$ cat src/rtl/data_bus_if.sv
// Data-side bus interface: turns the memory stage's combinational request into a
// single-beat Wishbone B3 classic cycle and stalls the pipeline until it completes.
module data_bus_if #(
    parameter int unsigned TIMEOUT = 255,
    parameter int unsigned CNT_W   = 8
) (
    input  logic        clk,
    input  logic        rst,
    input  logic        mem_ce,
    input  logic        mem_we,
    input  logic [31:0] mem_addr,
    input  logic [3:0]  mem_sel,
    input  logic [31:0] mem_data,
    output logic [31:0] mem_rdata,
    output logic        stall_req,
    input  logic        stall_i,
    input  logic        flush,
    output logic        bus_err,
    output logic        wb_cyc_o,
    output logic        wb_stb_o,
    output logic        wb_we_o,
    output logic [31:0] wb_adr_o,
    output logic [3:0]  wb_sel_o,
    output logic [31:0] wb_dat_o,
    input  logic [31:0] wb_dat_i,
    input  logic        wb_ack_i,
    output logic [1:0]  o_dbg_state
);

    // Handshake: a request is taken when mem_ce=1 and flush=0 in IDLE; the memory
    // stage holds it (stall_req=1) until the cycle in which wb_ack_i=1 returns data.
    typedef enum logic [1:0] {
        ST_IDLE       = 2'd0,
        ST_BUSY       = 2'd1,
        ST_WAIT_STALL = 2'd2
    } state_t;

    localparam int unsigned       TO_LAST_I = (TIMEOUT == 0) ? 0 : TIMEOUT - 1;
    localparam logic [CNT_W-1:0]  TO_LAST   = CNT_W'(TO_LAST_I);

    state_t             r_state;
    state_t             w_next_state;
    logic               r_cyc;
    logic               r_stb;
    logic               r_we;
    logic [31:0]        r_adr;
    logic [3:0]         r_sel;
    logic [31:0]        r_dat;
    logic [31:0]        r_rdata;
    logic [CNT_W-1:0]   r_cnt;
    logic               r_bus_err;

    logic               w_issue;
    logic               w_ack_take;
    logic               w_abort;
    logic               w_drop;
    logic               w_timeout_hit;

    always_comb begin
        w_next_state  = r_state;
        w_issue       = 1'b0;
        w_ack_take    = 1'b0;
        w_abort       = 1'b0;
        w_drop        = 1'b0;
        stall_req     = 1'b0;
        mem_rdata     = 32'h0;
        w_timeout_hit = (TIMEOUT != 0) && (r_cnt == TO_LAST);

        case (r_state)
            ST_IDLE: begin
                stall_req = mem_ce & ~flush;
                if (mem_ce && !flush) begin
                    w_issue      = 1'b1;
                    w_next_state = ST_BUSY;
                end
            end
            ST_BUSY: begin
                // flush outranks both ack and timeout
                if (flush) begin
                    w_drop       = 1'b1;
                    w_next_state = ST_IDLE;
                end else if (wb_ack_i) begin
                    mem_rdata    = wb_dat_i;
                    w_ack_take   = 1'b1;
                    w_drop       = 1'b1;
                    w_next_state = stall_i ? ST_WAIT_STALL : ST_IDLE;
                end else begin
                    stall_req = 1'b1;
                    if (w_timeout_hit) begin
                        w_abort      = 1'b1;
                        w_drop       = 1'b1;
                        w_next_state = ST_IDLE;
                    end
                end
            end
            ST_WAIT_STALL: begin
                if (flush) begin
                    w_next_state = ST_IDLE;
                end else begin
                    mem_rdata = r_rdata;
                    if (!stall_i) begin
                        w_next_state = ST_IDLE;
                    end
                end
            end
            default: begin
                w_next_state = ST_IDLE;
            end
        endcase
    end

    always_ff @(posedge clk) begin
        if (rst) begin
            r_state <= ST_IDLE;
        end else begin
            r_state <= w_next_state;
        end
    end

    always_ff @(posedge clk) begin
        if (rst) begin
            r_cyc     <= 1'b0;
            r_stb     <= 1'b0;
            r_we      <= 1'b0;
            r_adr     <= 32'h0;
            r_sel     <= 4'h0;
            r_dat     <= 32'h0;
            r_rdata   <= 32'h0;
            r_cnt     <= '0;
            r_bus_err <= 1'b0;
        end else begin
            r_bus_err <= w_abort;
            if (w_issue) begin
                r_cyc <= 1'b1;
                r_stb <= 1'b1;
                r_we  <= mem_we;
                r_adr <= mem_addr;
                r_sel <= mem_sel;
                r_dat <= mem_data;
                r_cnt <= '0;
            end else if (w_drop) begin
                r_cyc <= 1'b0;
                r_stb <= 1'b0;
            end else if (r_state == ST_BUSY) begin
                r_cnt <= r_cnt + CNT_W'(1);
            end
            if (w_ack_take) begin
                r_rdata <= wb_dat_i;
            end
        end
    end

    assign wb_cyc_o    = r_cyc;
    assign wb_stb_o    = r_stb;
    assign wb_we_o     = r_we;
    assign wb_adr_o    = r_adr;
    assign wb_sel_o    = r_sel;
    assign wb_dat_o    = r_dat;
    assign bus_err     = r_bus_err;
    assign o_dbg_state = r_state;

endmodule

$ cat config.mk
export PLATFORM = ihp-sg13g2
export DESIGN_NAME = data_bus_if
export DESIGN_NICKNAME = d
export VERILOG_FILES = /design/src/rtl/data_bus_if.sv
export SDC_FILE = /design/constraint.sdc
export NUM_CORES = 1
export LEC_CHECK = 0
export BUFFER_PORTS_ARGS = -buffer_cell sg13g2_buf_4
export CAP_MARGIN = 25
export CORE_MARGIN = 35
export CORE_UTILIZATION = 50
export CTS_CLUSTER_SIZE = 7
export DETAILED_ROUTE_END_ITERATION = 12
export HOLD_SLACK_MARGIN = 0.15
export PLACE_DENSITY = 0.81
export REMOVE_ABC_BUFFERS = 1
export SYNTH_ARGS = -nofsm -noshare
export SYNTH_HDL_FRONTEND = slang
export SYNTH_SLANG_ARGS = --single-unit
$ cat constraint.sdc
create_clock -name clk -period 1.17 [get_ports clk]
set_input_delay 0.234 -clock clk [delete_from_list [all_inputs] [get_ports clk]]
set_output_delay 0.234 -clock clk [all_outputs]
set_load 0.05 [all_outputs]
==> results of run 1 <==
cell type report:
type / instances / area share, %
timing repair buffer: 421 / 38.06
clock inverter: 15 / 0.4608
sequential: 113 / 31.26
inverter: 36 / 1.198
tie: 113 / 4.629
multi-input combinational: 386 / 19.55
clock buffer: 49 / 4.834
placed cells by master, fill, tap and decap left out, types with 21 or more instances in the layout:
| master | instances |
|---|---|
| a21oi_1 | 91 |
| a22oi_1 | 32 |
| buf_1 | 38 |
| buf_2 | 21 |
| buf_4 | 219 |
| buf_8 | 81 |
| dfrbpq_1 | 111 |
| dlygate4sd3_1 | 103 |
| inv_1 | 42 |
| nand2_1 | 175 |
| nand2_2 | 31 |
| tiehi | 113 |
what timing repair did:
item                                    4_1_cts  5_1_grt
setup buffers                                18        5
endpoints found under the hold margin       105        0
hold buffers                                103        0
resized for setup                           115       43
pin swaps                                    65       10
gates cloned                                  0        0
endpoints found under the setup margin       77      137
layer usage:
metal   vias up  GRT usage [%]  share of wire [%]
Metal1     2972              -                  -
Metal2     3712          33.33                 46
Metal3      834          18.78                 39
Metal4       17          1.608                 14
Metal5        -              0               0.14
stage by stage:
stage                     power [mW]  utilization, %  hold slack, ns
after floorplan                5.853               -          0.2716
after global placement         6.385           76.20          0.2861
after detailed placement       6.411           76.20          0.2889
after CTS                      10.01           95.99          0.1832
after global routing           10.67           97.21          0.2803
final                          10.54           97.21          0.2924
sequential cells by signal (all words and copies together) (netlist names):
signal and flops:
wb_stb_o 1, wb_sel_o 4, bus_err 1, wb_we_o 1
r_rdata 32, o_dbg_state 2, wb_adr_o 32, r_cnt 8
wb_dat_o 32
report_power, final:
| part | switching (mW) | internal, mW |
|---|---|---|
| Sequential | 0.0708 | 5.37 |
| Combinational | 0.744 | 0.698 |
| Clock | 1.59 | 2.07 |
| Total | 2.40 | 8.14 |
critical path, delay by kind of cell (launching register included):
kind	cells	cell delay, ns
AO/OA/AOI/OAI	1	0.09
buffers and inverters	5	0.50
flip-flops	1	0.20
AND/OR/NAND/NOR	2	0.27
path summary, 6_finish.rpt:
path                   end      startpoint
min reg2reg   wb_adr_o[12]    wb_adr_o[12]
max          mem_rdata[28]  o_dbg_state[0]
min            r_rdata[23]           flush
max reg2reg   wb_adr_o[21]  o_dbg_state[0]
logic make-up (layout without fill, tap and decap cells):
| kind of cell | count (synthesis) | after routing | share of synthesized area, % |
|---|---|---|---|
| AND/OR/NAND/NOR | 241 | 241 | 19.45 |
| AO/OA/AOI/OAI | 140 | 140 | 13.99 |
| buffers and inverters | 83 | 521 | 7.601 |
| flip-flops | 113 | 113 | 58.12 |
| other | 1 | 113 | 0.07620 |
| XOR/XNOR | 5 | 5 | 0.7620 |
==> results.md, run 1 <==
* CP Launch Type: register
* Max Fanout on Critical Path at 7
* Layout net count at around 1200
* DR WL Metal4 at slightly above 7000 um
* DRC at 0
* Hold WC Path Type: in2reg
* TritonRoute pass-1 iters at 5
* Failing checks: fanout limit, setup timing
* Metal2 WL at around 23000 um
* Post-DR wirelength/cell at approximately 44 um
* Post-Syn Area at about 9500 um^2
* Ant diodes at 0
* Largest stage delay on the critical path at approximately 0.20 ns
* CTS root buffer: buf_4
* Cells along the critical path: buf_2 > nor2_2 > and2_2 > buf_8 > buf_8 > a22oi_1 > inv_1 > buf_8
* All-Layer GR Usage at 13.00%
* CTS Sinks at roughly 110
* Post-Synthesis Cells at around 580
* Max-Cap Viols at 0
* Synth top area share at between 50 and 60%
* Place WS at -0.1422 ns
* Detailed Place HPWL at approximately 24000 um
* CP required at between 0.9 and 1 ns
* Main flop type after synthesis: dfrbpq_1
* Sequential-to-total area share from yosys stat at between 50% and 60%
* Tmin final at around 1.7 ns
* Starting Density at around 52%
* First-pass GRT wire length at 60900 um
* Worst EP arrival at between 1 and 1.5 ns
* Setup violations, final at approximately 120
* Yosys Warn Count at 1
* PwrDens at 595.1 nW/um^2
* Dpl cells at 946
* Area contributors post-synth: dfrbpq_1 58%, nand2_1 16%, a21oi_1 10%
* Number of global-route vias before repair at between 6000 and 7000
* CTS Buf Count at about 50
* Port bufs at between 200 and 250
* Remaining antenna violation count after routing at 0
* Most frequent cell after synthesis: nand2_1
* Post-synth top cells: 206 x nand2_1, 113 x dfrbpq_1, 105 x a21oi_1
* Reg2Reg Setup Slack at -0.40 ns
* Setup WS post-layout at -0.5565 ns
* Peak VDD IR at between 10 and 15 mV
* Area occupied by multi-input gates at 3464 um^2
* Ports at 214
* Cell mode on critical path: buf_8
* Placer Congestion at a little over 0.6
* Antenna violations before repair at 0
* Synth Area per Inst at about 16 um^2
* Final Max Slew Viols at 0
* P&R area growth vs syn at 86.00%
* Via count at between 7000 and 8000
* FF-to-FF path depth at 14
* Clk slew on worst S/H paths at ~0.050 ns
* CTS tree: built
* Average vias per placed instance at between 6 and 7
* Die footprint at 43270 um^2
* Status: complete, but fails checks
* Peak Freq at approximately 580 MHz
* Htree depth at 5
* Clock Tree Buf Depth at 3
* Slew @ Worst Pin at 0.2330 ns
* Slowest-stage cell, CP: dfrbpq_2
* Unique masters post-synth at 28
* # fillers at approximately 190
* Synth Register Bits at around 110
* Die span in x at approximately 210 um
* Period utilization at 147.6%
* Largest net degree at the start of global routing at 17
* Finished Cell Area at roughly 18000 um^2
* RSZ-0062 raised after global routing: true
* Metal3 routed WL at between 15000 and 20000 um
* Placed cell areas at ~14000 um^2
* Row cnt at 35
* Largest area contributor in the netlist: dfrbpq_1
* Crit Path Category: reg2out
* Drt initial violations at 1175
* Finished Layout Cells at 1133
* Register area at around 5500 um^2
* Max-fanout violation count at 1
* Proportion of layout cells with a drive suffix above 1 at about a third
* Die Ht at 208.0 um
* Clock latency on the worst-skew pair at approximately 0.44 ns
* Rel. slew slack at 90.71%
* Total wire length at roughly 49000 um
* Max Clock Skew at between 0.009 and 0.01 ns
* WHS Path Cells at 6
* Final Hold Vio Count at 0
* GRT Residual Overflow at 0
* CP endpoint kind: output port
* Core Area at about 18000 um^2
* Setup TNS at -37.31 ns
* Pleak at around 300 nW
* Tapcell Cnt at 0
(Power assumes the default switching activity.)
==> run 2, diff against run 1 <==
Settings changed: PLACE_DENSITY 0.81 to 0.89.
==> run 2 against run 1 <==
Net effect: synthesized area unchanged; synthesized cell count unchanged; the run now fails in global routing (5_1_grt).
==> results.md, run 2 <==
* Status: stopped before the end
* Fail Step: global routing (5_1_grt)
* Tool error: [ERROR DPL-0033] detailed placement checks failed during check placement.
* Area contributors post-synth: dfrbpq_1 58%, nand2_1 16%, a21oi_1 10%
* Htree depth at 5
* Unique masters post-synth at 28
* CTS root buffer: buf_4
* Main flop type after synthesis: dfrbpq_1
* Post-Synthesis Cells at around 600
* Crit. endpoint post-GRT repair: mem_rdata[7]
* Most frequent cell after synthesis: nand2_1
* Starting Density at a little over half
* Placer Congestion at roughly 0.63
* Row cnt at 35
* Post-Syn Area at approximately 9500 um^2
* CTS Buf Count at 49
* Ports at roughly 210
* Largest area contributor in the netlist: dfrbpq_1
* Post-synth top cells: 206 x nand2_1, 113 x dfrbpq_1, 105 x a21oi_1
* Detailed Place HPWL at around 24000 um
* Sequential-to-total area share from yosys stat at between 50% and 60%
* Die Ht at roughly 210 um
* Port bufs at 213
* Type of pin the worst path ends at: top-level output
* Antenna violations before repair at 0
* CTS Sinks at about 110
* Placed cell areas at 13840 um^2
* Synth Area per Inst at between 15 and 20 um^2
* Die span in x at 208.0 um
* Place WS at -0.06706 ns
* Synth top area share at 58.12%
* Yosys Warn Count at 1
* Largest net degree at the start of global routing at 17
* Clock Tree Buf Depth at 3
* Synth Register Bits at 113
## run 2: cell counts after synthesis
Identical to the previous run, type by type.
## run 2: through the flow
step,cells,util [%]
2_1_floorplan,648,-
3_3_place_gp,944,75.95
3_5_place_dp,944,75.95
4_1_cts,1119,92.72
## run 2: logic make-up after synthesis
family,share of synthesized area (%)
buffers and inverters,7.601
and+or+nand+nor,19.45
other,0.07620
xor gates and xnor gates,0.7620
AOI/OAI and AO/OA,13.99
DFF,58.12
## run 2: repair_timing
item,4_1_cts
hold buffers,103
pin swaps,16
setup endpoints to repair,44
cloned,0
setup buffers,8
gates resized for setup,60
endpoints found under the hold margin,102
==> run 3, diff against run 2 <==
Settings changed: CORE_UTILIZATION 50 to 40, CTS_CLUSTER_SIZE 7 to not set, HOLD_SLACK_MARGIN 0.15 to not set, PLACE_DENSITY 0.89 to not set, PLACE_DENSITY_LB_ADDON set to 0.15.
==> run 3 against run 2 <==
Net effect: the flow now finishes, with violations (fanout limit, setup timing).
==> results.md, run 3 (synthesis results as in run 1) <==
* Status: complete, but fails checks
* Failing checks: fanout limit, setup timing
* Drt initial violations at 230
* Largest stage delay on the critical path at 0.19 ns
* Setup WS post-layout at -0.3364 ns
* Average vias per placed instance at 5.084
* Tmin final at around 1.5 ns
* Combinational share of power at 8.7%
* GRT Residual Overflow at 0
* Max-Cap Viols at 0
* Die Ht at 224.3 um
* Via count at approximately 5200
* Post-DR wirelength/cell at roughly 28 um
* Tapcell Cnt at 0
* Core Area at 23300 um^2
* Sw power at 2.212 mW
* Layout net count at roughly 1100
* CP required at 0.94 ns
* Sequential share of power at between 40% and 50%
* Hold WC Path Type: in2reg
* Remaining antenna violation count after routing at 0
* First-pass GRT wire length at a little over 40000 um
* Placer Congestion at about 0.58
* Clock latency on the worst-skew pair at around 0.37 ns
* P&R area growth vs syn at 75.05%
* CTS tree: built
* Peak Freq at 663.8 MHz
* Switching portion of total power at between 10% and 20%
* Starting Density at between 40% and 50%
* Die footprint at between 50000 and 60000 um^2
* Row cnt at 40
* Internal at 9.987 mW
* Worst EP arrival at 1.27 ns
* Final Max Slew Viols at 0
* Peak VDD IR at a little under 10 mV
* Setup violations, final at 42
* PwrDens at between 700 and 800 nW/um^2
* Proportion of layout cells with a drive suffix above 1 at between 30% and 40%
* Setup TNS at -10.33 ns
* Finished Layout Cells at approximately 1000
* Max Clock Skew at between 0.005 and 0.006 ns
* CP endpoint kind: output port
* Detailed Place HPWL at 23320 um
* Die span in x at approximately 220 um
* Hold_buf cts at 0
* Final Hold Vio Count at 0
* # fillers at slightly above 1000
* Largest net degree at the start of global routing at 17
* Ant diodes at 0
* Port bufs at roughly 210
* CTS Buf Count at 49
* Dpl cells at 949
* CTS root buffer: buf_8
* Max Fanout on Critical Path at 8
* DRC at 0
* Max-fanout violation count at 1
* Pleak at 588.0 nW
* Clk pwr share at a little under half
* Rel. slew slack at slightly above 90%
* Slew @ Worst Pin at approximately 0.22 ns
* All-Layer GR Usage at 7.320%
* Cell mode on critical path: buf_8
* TritonRoute pass-1 iters at 4
* CP Launch Type: register
* CTS Sinks at roughly 110
* Most frequent cells in the layout: 189 x buf_4, 182 x nand2_1, 113 x tiehi
* Clk slew on worst S/H paths at 0.02 ns
* RSZ-0062 raised after global routing: true
* Most common cell after layout, fill and taps aside: buf_4
* Clock Tree Buf Depth at 3
* Crit Path Category: reg2out
* Total wire length at between 20000 and 30000 um
* Period utilization at 128.8%
* Number of global-route vias before repair at between 5000 and 6000
* Cells along the critical path: nand2b_2 > nor3_2 > buf_8 > buf_8 > a22oi_1 > inv_1 > buf_8
* Antenna violations before repair at 0
* Ports at around 210
* Slowest-stage cell, CP: dfrbpq_2
* Htree depth at 5
## run 3: worst paths after layout
path | cells after the start | slack (ns) | end | start
min | 3 | 0.03 | o_dbg_state[1] | stall_i
max reg2reg | 10 | -0.02 | wb_dat_o[5] | o_dbg_state[0]
max | 7 | -0.34 | mem_rdata[23] | o_dbg_state[1]
min reg2reg | 2 | 0.29 | wb_adr_o[19] | wb_adr_o[19]
## run 3: critical path: cells and delay by family (launching register included)
family          cells  cell delay, ns
simple gates        2            0.24
buf+inv             4            0.39
compound gates      1            0.07
flops               1            0.19
## run 3: cell type report
class / count / area (um^2) / area share, %
clock buffers: 49 / 1504 / 9.021
clock inverters: 15 / 81.65 / 0.4897
inverters: 36 / 199.6 / 1.197
multi-input cells: 386 / 3455 / 20.72
flip-flops and latches: 113 / 5539 / 33.22
tie cells: 113 / 820.1 / 4.918
repair buffers: 319 / 5075 / 30.44
## run 3: through the flow
| stage | hold slack [ns] | setup slack [ns] | utilization, % | total power, mW | instance area [um^2] |
|---|---|---|---|---|---|
| floorplan | 0.2716 | -1.415 | - | 5.853 | 9810 |
| global placement | 0.2866 | -0.1058 | 59.64 | 6.396 | 13890 |
| detailed placement | 0.2926 | -0.1824 | 59.70 | 6.412 | 13910 |
| CTS | 0.01117 | -0.3370 | 68.61 | 12.14 | 15980 |
| global route | 0.007663 | -0.4290 | 71.57 | 12.54 | 16670 |
| finish | 0.03123 | -0.3364 | 71.57 | 12.20 | 16670 |
## run 3: what timing repair did
action                                  4_1_cts  5_1_grt
setup buffers                                10        9
pin swaps                                    18       54
endpoints found under the setup margin      110       68
gates resized for setup                      48       85
cloned                                        0        0
## run 3: power by group through the flow
stage                     clock, mW  sequential (mW)  combinational (mW)
final                          5.69             5.45                1.06
after CTS                      5.73             5.44               0.962
after floorplan                   0             5.65               0.205
after global routing           5.96             5.45                1.13
after detailed placement          0             5.48               0.930
after global placement            0             5.48               0.920
## run 3: routing by layer
metal	GRT usage, %	routed length, um
Metal5	0	0
Metal3	12.11	12890
Metal4	0	582
Metal2	17.71	15350
==> run 4, diff against run 3 <==
Settings changed: PLACE_DENSITY set to 0.67, PLACE_DENSITY_LB_ADDON 0.15 to not set.
==> run 4 against run 3 <==
Net effect: highest routed layer unchanged; via count fell by 0.46%; maximum frequency fell by 2.9%; non-clock buffer count rose by 6; critical endpoint is now mem_rdata[17]; hold slack got worse by 0.0083 ns; largest power group unchanged; power fell by 0.37%; die area did not move; the run still ends with fanout limit, setup timing unresolved; cell count rose by 0.58%; flip-flop and latch count did not move; critical path type unchanged; register-to-register slack got worse by 0.25 ns; design area fell by 0.34%; largest cell class unchanged.
==> results.md, run 4 (synthesis results as in run 1) <==
* DRC at 0
* Detailed Place HPWL at about 23000 um
* Final Power at 12.15 mW
* R2r startpoint: o_dbg_state[1]
* Ant diodes at 0
* CP required at around 0.94 ns
* WHS Path Cells at 3
* Hold_buf cts at 0
* GRT Residual Overflow at 0
* Most frequent cells in the layout: 186 x buf_4, 174 x nand2_1, 113 x tiehi
* Failing checks: fanout limit, setup timing
* Peak Freq at around 640 MHz
* Combinational share of power at 8.6%
* Setup TNS at -17.24 ns
* RSZ-0062 raised after global routing: true
* Htree depth at 5
* Final Hold Vio Count at 0
* Internal at 9.954 mW
* Slew @ Worst Pin at roughly 0.25 ns
* Total wire length at roughly 30000 um
* CTS tree: built
* Max-Cap Viols at 0
* First-pass GRT wire length at 41590 um
* Layout net count at ~1100
* Drt initial violations at between 200 and 250
* Die Ht at around 220 um
* Max-fanout violation count at 1
* Most common cell after layout, fill and taps aside: buf_4
* Row cnt at 40
* Setup violations, final at between 100 and 150
* CTS Sinks at between 100 and 150
* Tapcell Cnt at 0
* Setup WS post-layout at -0.3818 ns
* TritonRoute pass-1 iters at 4
* Clk pwr share at a little under half
* Hold WC Path Type: in2reg
* P&R area growth vs syn at 74.46%
* Worst EP arrival at roughly 1.3 ns
* Hold path startpoint: stall_i
* Peak VDD IR at 28.92 mV
* Proportion of layout cells with a drive suffix above 1 at 38.19%
* Period utilization at 132.6%
* Tmin final at 1.552 ns
* Max Clock Skew at 0.005265 ns
* FF-to-FF path depth at 16
* Final Max Slew Viols at 0
* Core Area at 23300 um^2
* Final Util at 71.33%
* Placer Congestion at approximately 0.61
* Antenna violations before repair at 0
* CP endpoint kind: output port
* Port bufs at between 200 and 250
* Average vias per placed instance at ~5
* Clock latency on the worst-skew pair at between 0.3 and 0.4 ns
* Die footprint at ~50000 um^2
* Worst Hold End: o_dbg_state[1]
* Reg2Reg Setup Slack at -0.27 ns
* Die span in x at ~220 um
* Dpl cells at between 900 and 1000
* R2R Path End: wb_stb_o
* Rel. slew slack at around 90%
* Pleak at roughly 600 nW
* Crit Path Category: reg2out
* Status: complete, but fails checks
* PwrDens at roughly 730 nW/um^2
* Starting Density at roughly two fifths
* Via count at 5218
* Number of global-route vias before repair at approximately 5500
* Max Fanout on Critical Path at 7
* CP Launch Type: register
* Sequential share of power at between 40% and 50%
* All-Layer GR Usage at under 10%
* Ports at approximately 210
* CTS root buffer: buf_8
* Clk slew on worst S/H paths at around 0.030 ns
* Post-DR wirelength/cell at ~28 um
* Remaining antenna violation count after routing at 0
* Largest net degree at the start of global routing at 17
* Finished Layout Cells at slightly above 1000
* Sw power at about 2.2 mW
* Clock Tree Buf Depth at 3
* Switching portion of total power at roughly 18%
* CTS Buf Count at between 40 and 50
* Hold slack at 0.02293 ns
[run 4: cell types whose count changed in the layout (fill, tap and decap cells not counted), moves of 6 or more]
cell and change:
a21oi_1 -8, a21oi_2 +8, buf_16 -6, buf_2 +11, nand2_1 -8, nand2_2 +8
[run 4: how the worst max path moves through the flow]
stage / from / end / slack (ns) / cells past startpoint
after floorplan: o_dbg_state[0] / stall_req / -1.41 / 3
after global placement: wb_ack_i / mem_rdata[12] / -0.06 / 8
after detailed placement: flush / mem_rdata[25] / -0.19 / 9
after CTS: o_dbg_state[1] / mem_rdata[5] / -0.37 / 8
after global routing: o_dbg_state[1] / mem_rdata[10] / -0.47 / 9
final: o_dbg_state[1] / mem_rdata[17] / -0.38 / 9
[run 4: worst max-delay path, cell delays in order, from the launching register on]
cell	delay, ns
dfrbpq_2	0.18
nand2b_1	0.09
buf_2	0.09
nor3_2	0.09
buf_8	0.12
buf_16	0.08
buf_1	0.08
a22oi_1	0.07
inv_1	0.06
buf_8	0.09
[run 4: layout make-up]
cell class | instances | area [um^2]
flip-flops and latches | 113 | 5539
clock buffers | 49 | 1504
repair buffers | 325 | 4937
multi-input cells | 386 | 3533
clock inverters | 15 | 81.65
tie cells | 113 | 820.1
inverters | 36 | 203.2
fillers | 1047 | 6679
[run 4: power by group through the flow]
stage	registers [mW]	logic [mW]	clock network, mW
5_1_grt	5.45	1.11	5.98
2_1_floorplan	5.65	0.205	0
3_3_place_gp	5.48	0.898	0
4_1_cts	5.44	0.946	5.73
3_5_place_dp	5.48	0.908	0
6_report	5.44	1.04	5.67
[run 4: timing repair]
| action | in CTS | in global routing |
|---|---|---|
| setup endpoints to repair | 59 | 119 |
| setup buffers | 25 | 13 |
| pin swaps | 15 | 22 |
| resized for setup | 54 | 113 |
[run 4: through the flow]
stage	area (um^2)	worst slack, ns
final	16620	-0.3818
after global routing	16620	-0.4661
after CTS	15950	-0.3744
after detailed placement	13800	-0.1855
after global placement	13790	-0.05985
after floorplan	9810	-1.415
[run 4: per-layer routing]
layer / routed length [um] / global-route usage (%)
Metal5: 0 / 0
Metal4: 198 / 0
Metal3: 13640 / 12.81
Metal2: 15590 / 17.38
